### src/rtl/ctrl_decode_stage.sv
// Control-decode stage: decodes mode/opcode/S/cond into execute controls and buffers them in a 2-entry skid buffer.
// Optional feature macro CTRL_COND_EXEC_EN enables ARM condition evaluation against status {N,Z,C,V}.
module ctrl_decode_stage #(
  parameter int CMD_W = 4,
  parameter int TAG_W = 32
) (
  input  logic             clk,
  input  logic             rst_n,
  input  logic             flush,
  input  logic             in_valid,
  output logic             in_ready,
  input  logic [1:0]       in_mode,
  input  logic [3:0]       in_opcode,
  input  logic             in_s,
  input  logic [3:0]       in_cond,
  input  logic [TAG_W-1:0] in_tag,
  input  logic [3:0]       status,
  output logic             out_valid,
  input  logic             out_ready,
  output logic [CMD_W-1:0] exec_cmd,
  output logic             mem_read_en,
  output logic             mem_write_en,
  output logic             wb_en,
  output logic             branch_en,
  output logic             s_out,
  output logic             cond_fail,
  output logic             illegal,
  output logic [TAG_W-1:0] out_tag
);

  typedef enum logic [1:0] {S_EMPTY, S_ONE, S_TWO} state_t;

  typedef struct packed {
    logic [CMD_W-1:0] cmd;
    logic             rd;
    logic             wr;
    logic             wb;
    logic             br;
    logic             s;
    logic             cf;
    logic             ill;
    logic [TAG_W-1:0] tag;
  } entry_t;

  state_t state, state_n;
  entry_t head, skid, dec;
  logic   in_ready_q;
  logic   cond_pass;
  logic   accept, pop;
  logic   head_ld_in, head_ld_skid, skid_ld;
  logic [3:0] cmd4;

  // Condition check is evaluated on the accept cycle, so status is sampled exactly once per entry.
`ifdef CTRL_COND_EXEC_EN
  logic flag_n, flag_z, flag_c, flag_v;
  assign {flag_n, flag_z, flag_c, flag_v} = status;

  always_comb begin
    cond_pass = 1'b0;
    case (in_cond)
      4'b0000: cond_pass = flag_z;
      4'b0001: cond_pass = !flag_z;
      4'b0010: cond_pass = flag_c;
      4'b0011: cond_pass = !flag_c;
      4'b0100: cond_pass = flag_n;
      4'b0101: cond_pass = !flag_n;
      4'b0110: cond_pass = flag_v;
      4'b0111: cond_pass = !flag_v;
      4'b1000: cond_pass = flag_c && !flag_z;
      4'b1001: cond_pass = !flag_c || flag_z;
      4'b1010: cond_pass = (flag_n == flag_v);
      4'b1011: cond_pass = (flag_n != flag_v);
      4'b1100: cond_pass = !flag_z && (flag_n == flag_v);
      4'b1101: cond_pass = flag_z || (flag_n != flag_v);
      4'b1110: cond_pass = 1'b1;
      default: cond_pass = 1'b0;
    endcase
  end
`else
  logic unused_cond;
  assign unused_cond = ^{in_cond, status};
  assign cond_pass   = 1'b1;
`endif

  // NOTE: every signal written in an always_comb gets a default first, so no path can infer a latch.
  always_comb begin
    cmd4    = 4'b0000;
    dec     = '0;
    dec.tag = in_tag;
    case (in_mode)
      2'b00: begin
        dec.wb = 1'b1;
        dec.s  = in_s;
        case (in_opcode)
          4'b1101: cmd4 = 4'b0001;
          4'b1111: cmd4 = 4'b1001;
          4'b0100: cmd4 = 4'b0010;
          4'b0101: cmd4 = 4'b0011;
          4'b0010: cmd4 = 4'b0100;
          4'b0110: cmd4 = 4'b0101;
          4'b0000: cmd4 = 4'b0110;
          4'b1100: cmd4 = 4'b0111;
          4'b0001: cmd4 = 4'b1000;
          4'b1010: begin cmd4 = 4'b1100; dec.wb = 1'b0; dec.s = 1'b1; end
          4'b1000: begin cmd4 = 4'b1110; dec.wb = 1'b0; dec.s = 1'b1; end
          default: begin dec.wb = 1'b0; dec.s = 1'b0; dec.ill = 1'b1; end
        endcase
      end
      2'b01: begin
        cmd4   = 4'b0010;
        dec.rd = in_s;
        dec.wb = in_s;
        dec.wr = !in_s;
      end
      2'b10:   dec.br  = 1'b1;
      default: dec.ill = 1'b1;
    endcase
    dec.cmd = CMD_W'(cmd4);
    // A squashed entry still flows downstream so the tag stays ordered; only its side effects are removed.
    if (!cond_pass) begin
      dec.rd  = 1'b0;
      dec.wr  = 1'b0;
      dec.wb  = 1'b0;
      dec.br  = 1'b0;
      dec.s   = 1'b0;
      dec.ill = 1'b0;
      dec.cf  = 1'b1;
    end
  end

  assign out_valid = (state != S_EMPTY);
  assign accept    = in_valid && in_ready_q;
  assign pop       = out_valid && out_ready;

  always_comb begin
    state_n      = state;
    head_ld_in   = 1'b0;
    head_ld_skid = 1'b0;
    skid_ld      = 1'b0;
    if (flush) begin
      state_n = S_EMPTY;
    end else begin
      case (state)
        S_EMPTY: if (accept) begin state_n = S_ONE; head_ld_in = 1'b1; end
        S_ONE: begin
          if (accept && pop)  head_ld_in = 1'b1;
          else if (accept)    begin state_n = S_TWO; skid_ld = 1'b1; end
          else if (pop)       state_n = S_EMPTY;
        end
        S_TWO:   if (pop) begin state_n = S_ONE; head_ld_skid = 1'b1; end
        default: state_n = S_EMPTY;
      endcase
    end
  end

  // NOTE: sequential state uses non-blocking assignments so every register samples pre-edge values.
  always_ff @(posedge clk or negedge rst_n) begin
    if (!rst_n) begin
      state      <= S_EMPTY;
      in_ready_q <= 1'b1;
    end else begin
      state      <= state_n;
      in_ready_q <= (state_n != S_TWO);
    end
  end

  // NOTE: the two buffer slots are reset because their contents drive the outputs directly out of reset.
  always_ff @(posedge clk or negedge rst_n) begin
    if (!rst_n) begin
      head <= '0;
      skid <= '0;
    end else begin
      if (head_ld_in)        head <= dec;
      else if (head_ld_skid) head <= skid;
      if (skid_ld)           skid <= dec;
    end
  end

  assign in_ready     = in_ready_q;
  assign exec_cmd     = head.cmd;
  assign mem_read_en  = head.rd;
  assign mem_write_en = head.wr;
  assign wb_en        = head.wb;
  assign branch_en    = head.br;
  assign s_out        = head.s;
  assign cond_fail    = head.cf;
  assign illegal      = head.ill;
  assign out_tag      = head.tag;

endmodule

### config.mk
export PLATFORM = ihp-sg13g2
export DESIGN_NAME = ctrl_decode_stage
export DESIGN_NICKNAME = d
export VERILOG_FILES = /design/src/rtl/ctrl_decode_stage.sv
export SDC_FILE = /design/constraint.sdc
export NUM_CORES = 1
export LEC_CHECK = 0
export ABC_AREA = 0
export BUFFER_PORTS_ARGS = -buffer_cell sg13g2_buf_2
export CAP_MARGIN = 5
export CELL_PAD_IN_SITES_DETAIL_PLACEMENT = 1
export CELL_PAD_IN_SITES_GLOBAL_PLACEMENT = 2
export CORE_UTILIZATION = 39
export DETAILED_ROUTE_END_ITERATION = 7
export PLACE_DENSITY = 0.92
export SLEW_MARGIN = 30
export SYNTH_ARGS = -nofsm -noshare
export SYNTH_HDL_FRONTEND = slang
export SYNTH_SLANG_ARGS = --single-unit
export TNS_END_PERCENT = 100
### constraint.sdc
create_clock -name clk -period 1.6 [get_ports clk]
set_input_delay 0.4 -clock clk [delete_from_list [all_inputs] [get_ports clk]]
set_output_delay 0.4 -clock clk [all_outputs]
set_load 0.02 [all_outputs]
# Yosys cells after proc, flatten, opt, wreduce, memory -nomap -nowiden
# Cells that the tools add are included.
[totals]
regBits = 88
input_bits = 52
out_inout_bits = 45
wordCells = 76
[classes]
eq_ne = 15
muxes = 29
reduce_logical = 13
[ops]
columns = ["cell", "n"]
rows = [
  ["2-to-1 mux 43 bit", 2],
  ["case mux 4 bit (11 select lines)", 1],
  ["== test 4 bit, second input constant", 5],
  ["2-to-1 mux 2 bit", 7],
  ["2-to-1 mux 1 bit", 13],
  ["== test 4 x 3 -> 1 bit, second input constant", 3],
  ["OR reduction 11 bit", 1],
  ["OR reduction 9 bit", 1],
  ["case mux 1 bit (2 select lines)", 4],
  ["case mux 4 bit (2 select lines)", 1],
  ["case mux 2 bit (3 select lines)", 1],
  ["== test 2 x 1 -> 1 bit, second input constant", 2],
  ["== test 2 bit, second input constant", 2],
  ["== test 4 x 1 -> 1 bit, second input constant", 1],
  ["== test 4 x 2 -> 1 bit, second input constant", 1],
  ["zero test 2 bit", 2],
  ["zero test 4 bit", 1],
  ["nonzero test 2 bit", 2],
  ["OR reduction 2 bit", 2],
  ["logical AND 1 bit", 3],
  ["!= test 2 bit, second input constant", 1],
  ["zero test 1 bit", 1],
]

# Depth between registers and ports, before layout
# Gate-level depths: netlist of run 1.
[depth]
word_depth = 8
ltp_mapped = 6
ltp_nobuf = 4

# Worst setup path before layout of run 1
# Ideal clock, no wire load.
[synth_timing]
path_kind = "input port to flip-flop"
start = "in in_valid"
end = "reg head, in the netlist out_tag[10]"
setup_time_ns = 0.122
arrival_time_ns = 1.085
required_ns = 1.478
setup_slack_ns = 0.393
stages = 6
n_path_buf = 2
cell_sequence = "nand2b_2 -> nor4_2 -> buf_8 -> buf_8 -> mux2_1 -> mux2_1"
[synth_between]
elab_chain_cells = 6
elab_cells_between_ends = 8
classes_between = "mux (5); reduce/logical (3)"
[synth_rtl]
columns = ["item", "line_no", "source"]
rows = [
  ["from (decl)", "10", "input logic in_valid,"],
  ["logical AND 1 bit (*)", "132", "assign accept = in_valid && in_ready_q;"],
  ["logical AND 1 bit", "146", "if (accept && pop) head_ld_in = 1'b1;"],
  ["2-to-1 mux 1 bit", "146", ""],
  ["case mux 1 bit (2 select lines) (*)", "143", "case (state)"],
  ["2-to-1 mux 1 bit (*)", "140", "if (flush) begin"],
  ["2-to-1 mux 43 bit or nonzero test 2 bit (tied branches)", "-", ""],
  ["to (signal assigned)", "174", "else if (head_ld_skid) head <= skid;"],
  ["to (decl)", "46", "entry_t head, skid, dec;"],
]
# Mark *: on every way between the ends. The rest lies on a longest branch, timed or not.
# A chain may end at the register's enable or synchronous reset.

# Worst setup path after layout of run 1
[layout_timing]
start = "reg in_ready_q (netlist: in_ready)"
end = "reg head, in the netlist out_tag[3]"
[layout_between]
elab_chain_cells = 6
elab_cells_between_ends = 8
classes_between = "mux (5); reduce/logical (3)"
[layout_rtl]
columns = ["item", "line_no", "source"]
rows = [
  ["from (decl)", "47", "logic in_ready_q;"],
  ["from (signal assigned)", "163", "in_ready_q <= (state_n != S_TWO);"],
  ["logical AND 1 bit (*)", "132", ""],
  ["logical AND 1 bit", "146", ""],
  ["2-to-1 mux 1 bit", "146", ""],
  ["case mux 1 bit (2 select lines) (*)", "143", ""],
  ["2-to-1 mux 1 bit (*)", "140", ""],
  ["2-to-1 mux 43 bit or nonzero test 2 bit (tied branches)", "-", ""],
]
# Marks and branches as above.

==> reports/summary.md, run 1 <==
Hold path
- skid[23] — endpoint with the worst hold slack
- in2reg — type of the worst min-delay path
- 2 — depth of the worst hold-timing path
- in_tag[23] — launch instance of the worst min-delay path

Finish
- 478 — Nets
- 0 — ant diodes
- 433 — non-filler cells, final
- 18.47% — layout-stage area growth over the synthesis result
- 0.2979 — fraction of layout instances using a drive strength above 1
- 8753 sq um — area of all placed cells without fillers
- mux2_1 (113), buf_2 (92), dfrbpq_1 (87) — most used cells in the layout excluding fill and tap cells
- mux2_1 — most frequent standard cell in the layout excluding fill and tap cells
- 0.4685 — share of the core filled with cells in the final layout

Timing
- 0 — Hold Violations, Final
- 1304 ps — clock period minus final worst setup slack
- 1 — max-fanout violation count
- 252.8 ps — Worst Max-Slew Pin Slew
- 766.7 MHz — highest achievable clock rate
- 7.265 ps — skew final
- 259.2 ps — final hold slack
- 0 ps — final total negative setup slack
- false — unrepaired setup endpoints after global routing
- 0 — number of pins exceeding their max-slew limit in the final report
- 0 — # setup viols final
- 295.6 ps — final worst slack
- 0.8992 — relative slew slack
- 0.8152 — fraction of the cycle the final worst path needs

Floorplanning
- 97 — I/O pin count
- 172.6 um — Die Span X
- 172.6 um — vertical die dimension
- 0.3955 — Initial Util
- 18,680 sq um — area of the core
- 0 — well-tap cell count
- 36 — number of rows created at floorplan
- 29,800 sq um — area of the die

Power
- 6.647 mW — Total Power Consumption
- 646.1 nW — Static Leak
- 759.5 nW/um^2 — total power density per cell area
- 4.847 mV — VDD IR max

CTS
- 4 — maximum level of the CTS H-tree
- 0 — count of cells resized by post-cts repair
- built — TritonCTS clock tree
- 2 — CTS max path bufs
- 0 — post-CTS setup repair buffer count
- 87 — number of clock sinks
- 17 — number of buffers added by the clock tree synthesis step
- 40 ps — clock slew at the register clock pins of the worst setup and hold paths
- 0 — number of hold-repair buffers added at the cts stage
- buf_4 — root cell of the clock tree
- 340 ps — Skew-Pair Late Insertion Delay

Drt
- 5.982 — post-detailed-route via-to-cell ratio
- 4 — drt first pass iters
- 0 — Routed Antenna Nets
- 2,590 — total number of vias
- 0 — Remaining DRCs
- 5.517 mm — Metal3 wire length
- 13.49 mm — total wirelength of the detailed-routed design
- 107 — initial drt markers
- 58 um — routed length on Metal4
- 7.917 mm — sum of routed wire segments on Metal2
- 31.16 um — detailed-route wire length per cell

Global routing
- 2,970 — vias in the first global route
- 17 — largest net degree at the start of global routing
- 0.06458 — total global-route track usage
- 0 — antenna violations before repair
- 21.25 mm — wire length of the first global-routing pass
- 0 — total grt overflow

Logic synthesis
- 343 — synthesized net count
- 1 — Synth warnings
- 0.5769 — sequential area share after synthesis
- 7388 sq um — Synth Cell Area
- 29 — count of different cell masters after synthesis
- 291 — number of instances in the synthesized netlist
- dfrbpq_1 — library cell with the largest summed area after synthesis
- 25.39 sq um — average instance area after synthesis
- 87 — FF+latch count, synth
- dfrbpq_1 (58%), mux2_1 (28%), buf_8 (2.2%) — top area cells in the synthesized netlist
- 0.5769 — proportion of netlist area held by the largest area contributor

Outcome
- max-fanout violations — violations in the final reports
- finished with violations — run status

Critical path
- 6 — biggest fanout along the worst timing path
- 1520 ps — arrival time at the worst endpoint
- in_ready — launch instance of the worst register-to-register path
- reg2reg — kind of critical path
- register — kind of start point of the critical path
- out_tag[3] — endpoint of the worst-slack reg-to-reg timing path
- 300 ps — register-to-register setup slack
- 1820 ps — Worst EP required
- 6 — r2r worst-path depth
- register — capturing element type of the critical path

Placed design
- 10.61 mm — Post-DP HPWL
- 407 — dpl cells
- 87 — Port-buffer cells
- 49.38 ps — DP Worst Slack
- 0.4860 — routability congestion estimate from global placement
- 8312 sq um — Post-DP Area

Run
- 0 — Max-cap violations

==> power by group <==
part	switching [mW]	internal, mW
registers	0.216	3.83
clock network	0.558	0.771
logic	0.557	0.715
==> cell type report <==
| type | instances | area (sq um) |
|---|---|---|
| flip-flops and latches | 87 | 4262 |
| tie cells | 1 | 7.258 |
| inverters | 8 | 43.55 |
| clock buffers | 17 | 391.9 |
| repair buffers | 133 | 1199 |
| clock inverters | 9 | 48.99 |
| multi-input cells | 178 | 2800 |
| fillers | 1177 | 9928 |
==> how the worst max path moves through the flow <==
stage             start          end  slack [ps]
3_3_place_gp   in_valid   out_tag[3]          70
4_1_cts        in_ready   out_tag[3]         270
2_1_floorplan  in_valid  out_tag[10]         390
3_5_place_dp   in_valid  out_tag[14]          50
6_report       in_ready   out_tag[3]         300
5_1_grt        in_ready   out_tag[4]         210
==> worst max-delay path, cell delays in order (launching register included) <==
cell      delay, ps
dfrbpq_1        170
nand2b_2        140
nor4_2          240
buf_2           190
buf_1           140
mux2_2          200
mux2_1          110
==> cells by family (layout without fill, tap and decap cells) <==
family | count (synthesis) | after routing | share of synthesized area
and+or+nand+nor | 38 | 38 | 0.05206
xor gates and xnor gates | 3 | 3 | 0.005894
DFF | 87 | 87 | 0.5769
muxes | 121 | 121 | 0.2991
other | 1 | 1 | 0.0009823
buffers and inverters | 25 | 167 | 0.04322
AOI/OAI and AO/OA | 16 | 16 | 0.02186
==> cell usage after synthesis <==
cell type    n
nand2b_2     1
nor4_2       1
nand3b_1     3
and3_1       1
a221oi_1     3
xor2_1       3
a21oi_1      4
or2_1        4
buf_8        7
nor2b_2      1
o21ai_1      9
nor2b_1      5
nand2b_1     2
nor4_1       2
nor2_2       1
mux2_2       8
nor3_1       4
and2_1       3
mux2_1     113
nand2_1      4
dfrbpq_1    87
buf_1        4
inv_1        8
nor2_1       3
or4_1        2
buf_2        1
buf_4        5
tielo        1
nand3_1      1
==> routing by layer <==
| layer | vias up | track usage | part of all wire |
|---|---|---|---|
| Metal5 | - | 0 | 0 |
| Metal4 | 0 | 0 | 0.0043 |
| Metal3 | 17 | 0.09597 | 0.41 |
| Metal2 | 1188 | 0.1704 | 0.59 |
| Metal1 | 1385 | - | - |
==> registers in the layout (all words and copies together) (netlist names), 2 cells and up <==
| name | cells |
|---|---|
| exec_cmd | 4 |
| state | 2 |
| out_tag | 32 |
| skid | 42 |
No activity file was read; power rests on OpenSTA's default activity.
==> inputs of run 2 (changes only) <==
ABC_AREA = 1   (was 0)
CORE_UTILIZATION = 32   (was 39)
PLACE_DENSITY = 0.88   (was 0.92)
clock period = 1.08 ns   (was 1.6 ns; I/O delays follow)
==> reports/summary.md, run 2 <==
Floorplanning
- 97 — I/O pin count
- 22,360 sq um — area of the core
- 0.3315 — Initial Util
- 187.2 um — vertical die dimension
- 39 — number of rows created at floorplan
- 0 — well-tap cell count
- 35,040 sq um — area of the die
- 187.2 um — Die Span X

Critical path
- 200 ps — highest cell delay on the worst timing path
- register — capturing element type of the critical path
- state[1] — launch instance of the worst register-to-register path
- 60 ps — register-to-register setup slack
- dfrbpq_2 — highest-delay cell along the critical path
- reg2reg — kind of critical path
- 8 — biggest fanout along the worst timing path
- 4 — Buf+Inv Stages, Crit Path
- register — kind of start point of the critical path
- 1170 ps — arrival time at the worst endpoint
- state[1] — launch point of the critical path
- buf_1 -> nor2_1 -> nand2_2 -> inv_4 -> buf_8 -> buf_8 -> a21oi_1 -> o21ai_1 — CP cell instances
- buffers and inverters — kind of cell adding the most delay to the critical path
- 1230 ps — Worst EP required
- buf_8 — most common cell type on the critical path

CTS
- 0 — number of hold-repair buffers added at the cts stage
- 87 — number of clock sinks
- built — TritonCTS clock tree
- 290 ps — Skew-Pair Late Insertion Delay
- 4 — maximum level of the CTS H-tree
- 30 ps — clock slew at the register clock pins of the worst setup and hold paths
- 17 — number of buffers added by the clock tree synthesis step
- buf_8 — root cell of the clock tree
- 2 — CTS max path bufs

Finish
- 2558 sq um — Multi-input gate area
- 655 — Nets
- 0 — ant diodes
- 4266 sq um — area used by sequential logic in the layout
- 610 — non-filler cells, final
- buf_2 — most frequent standard cell in the layout excluding fill and tap cells
- buf_2 (104), nand2_1 (89), dfrbpq_1 (85) — most used cells in the layout excluding fill and tap cells
- skid — Top reg by flops
- 1,549 — fill cell count
- 30.77% — layout-stage area growth over the synthesis result
- 0.2787 — fraction of layout instances using a drive strength above 1
- 42 — number of flip-flops under the largest register name

Drt
- 0 — Remaining DRCs
- 16.15 mm — total wirelength of the detailed-routed design
- 5.692 — post-detailed-route via-to-cell ratio
- 0 — Routed Antenna Nets
- 3,472 — total number of vias
- 26.48 um — detailed-route wire length per cell
- 4 — drt first pass iters
- 216 — initial drt markers

Logic synthesis
- 0.5750 — proportion of netlist area held by the largest area contributor
- dfrbpq_1 — main flop type after synthesis
- nand2_1 (89), dfrbpq_1 (87), o21ai_1 (57) — cell types with the highest counts after synthesis
- dfrbpq_1 (58%), nand2_1 (8.7%), o21ai_1 (7.0%) — top area cells in the synthesized netlist
- 87 — FF+latch count, synth
- 16.85 sq um — average instance area after synthesis
- 1 — Synth warnings
- dfrbpq_1 — library cell with the largest summed area after synthesis
- 492 — synthesized net count
- 26 — count of different cell masters after synthesis
- 0.5750 — sequential area share after synthesis
- 7412 sq um — Synth Cell Area
- 440 — number of instances in the synthesized netlist
- nand2_1 — library cell with the highest instance count after synthesis

Placed design
- 581 — dpl cells
- 87 — Port-buffer cells
- 0.5093 — routability congestion estimate from global placement
- -90.12 ps — DP Worst Slack
- 12.46 mm — Post-DP HPWL

Power
- 9.892 mW — Total Power Consumption
- 20.05 mV — VDD IR max
- 806.5 nW — Static Leak
- 1021 nW/um^2 — total power density per cell area

Outcome
- finished with violations — run status
- max-fanout violations — violations in the final reports

Timing
- 244.3 ps — Worst Max-Slew Pin Slew
- 0 — # setup viols final
- 0 ps — final total negative setup slack
- 0.9026 — relative slew slack
- 64.23 ps — final worst slack
- 160.0 ps — final hold slack
- 1016 ps — clock period minus final worst setup slack
- 0.9405 — fraction of the cycle the final worst path needs
- 5.802 ps — skew final
- 1 — max-fanout violation count
- 0 — number of pins exceeding their max-slew limit in the final report
- 984.5 MHz — highest achievable clock rate
- 0 — Hold Violations, Final
- true — unrepaired setup endpoints after global routing

Run
- 0 — Max-cap violations

Hold path
- in_tag[11] — launch instance of the worst min-delay path
- in2reg — type of the worst min-delay path

Global routing
- 25.97 mm — wire length of the first global-routing pass
- 0 — antenna violations before repair
- 17 — largest net degree at the start of global routing
- 0.06517 — total global-route track usage
- 0 — total grt overflow
- 3,842 — vias in the first global route

[run 2: changes by cell type in the layout (fill, tap and decap cells not counted), moves of 12 or more]
cell     delta
o21ai_1    +48
nand3_1    +13
nand2_1    +85
buf_16     +16
mux2_1     -97
inv_1      +26
buf_2      +12
nor2_1     +39
a21oi_1    +37
[run 2: logic make-up (layout without fill, tap and decap cells)]
logic type | Yosys count | after routing | share of synthesized area
AO/OA/AOI/OAI | 103 | 103 | 0.1273
buffers and inverters | 64 | 234 | 0.07956
flip-flops | 87 | 87 | 0.5750
multiplexers | 16 | 16 | 0.03917
other | 1 | 1 | 0.0009792
AND/OR/NAND/NOR | 169 | 169 | 0.1780
[run 2: worst paths after layout]
check | end | depth (start not counted)
min in group asynchronous | in_ready | 1
hold reg to reg | out_tag[11] | 2
setup reg to reg | out_tag[31] | 8
max in group asynchronous | illegal | 2
hold / removal | skid[11] | 3
setup / recovery | out_tag[31] | 8
[run 2: final cells by class]
cell class,instances,share of cell area
Sequential cell,87,0.4401
Multi-Input combinational cell,288,0.2639
Timing Repair Buffer,168,0.1866
Clock buffer,17,0.07731
Inverter,40,0.02621
Clock inverter,9,0.005054
Tie cell,1,0.0007488
[run 2: tightest hold or removal path, cell delays in order]
cell     delay, ps
buf_2           60
inv_1           30
o21ai_1         50
[run 2: layer usage]
metal	wire (um)	global-route usage	vias up
Metal5	0	0	-
Metal4	145	0	0
Metal3	6403	0.09403	27
Metal2	9604	0.1753	1605
Metal1	-	-	1840
[run 2: power by group]
part	total [mW]	switching (mW)	internal, mW
combinational	1.18	0.643	0.537
sequential	5.46	0.230	5.23
clock	3.26	1.02	2.24
total	9.89	1.89	8.00
[run 2: repair_timing]
action | CTS | global route
hold endpoints to repair | 0 | 0
setup buffers | 0 | 3
setup endpoints to repair | 2 | 18
resized for setup | 1 | 7
pin swaps | 1 | 4
cloned | 0 | 0
[run 2: stage by stage]
step           cell area [sq um]    util
6_report                    9693  0.4335
5_1_grt                     9693  0.4335
4_1_cts                     9640  0.4311
3_5_place_dp                8836  0.3952
3_3_place_gp                8836  0.3952
2_1_floorplan               7412       -
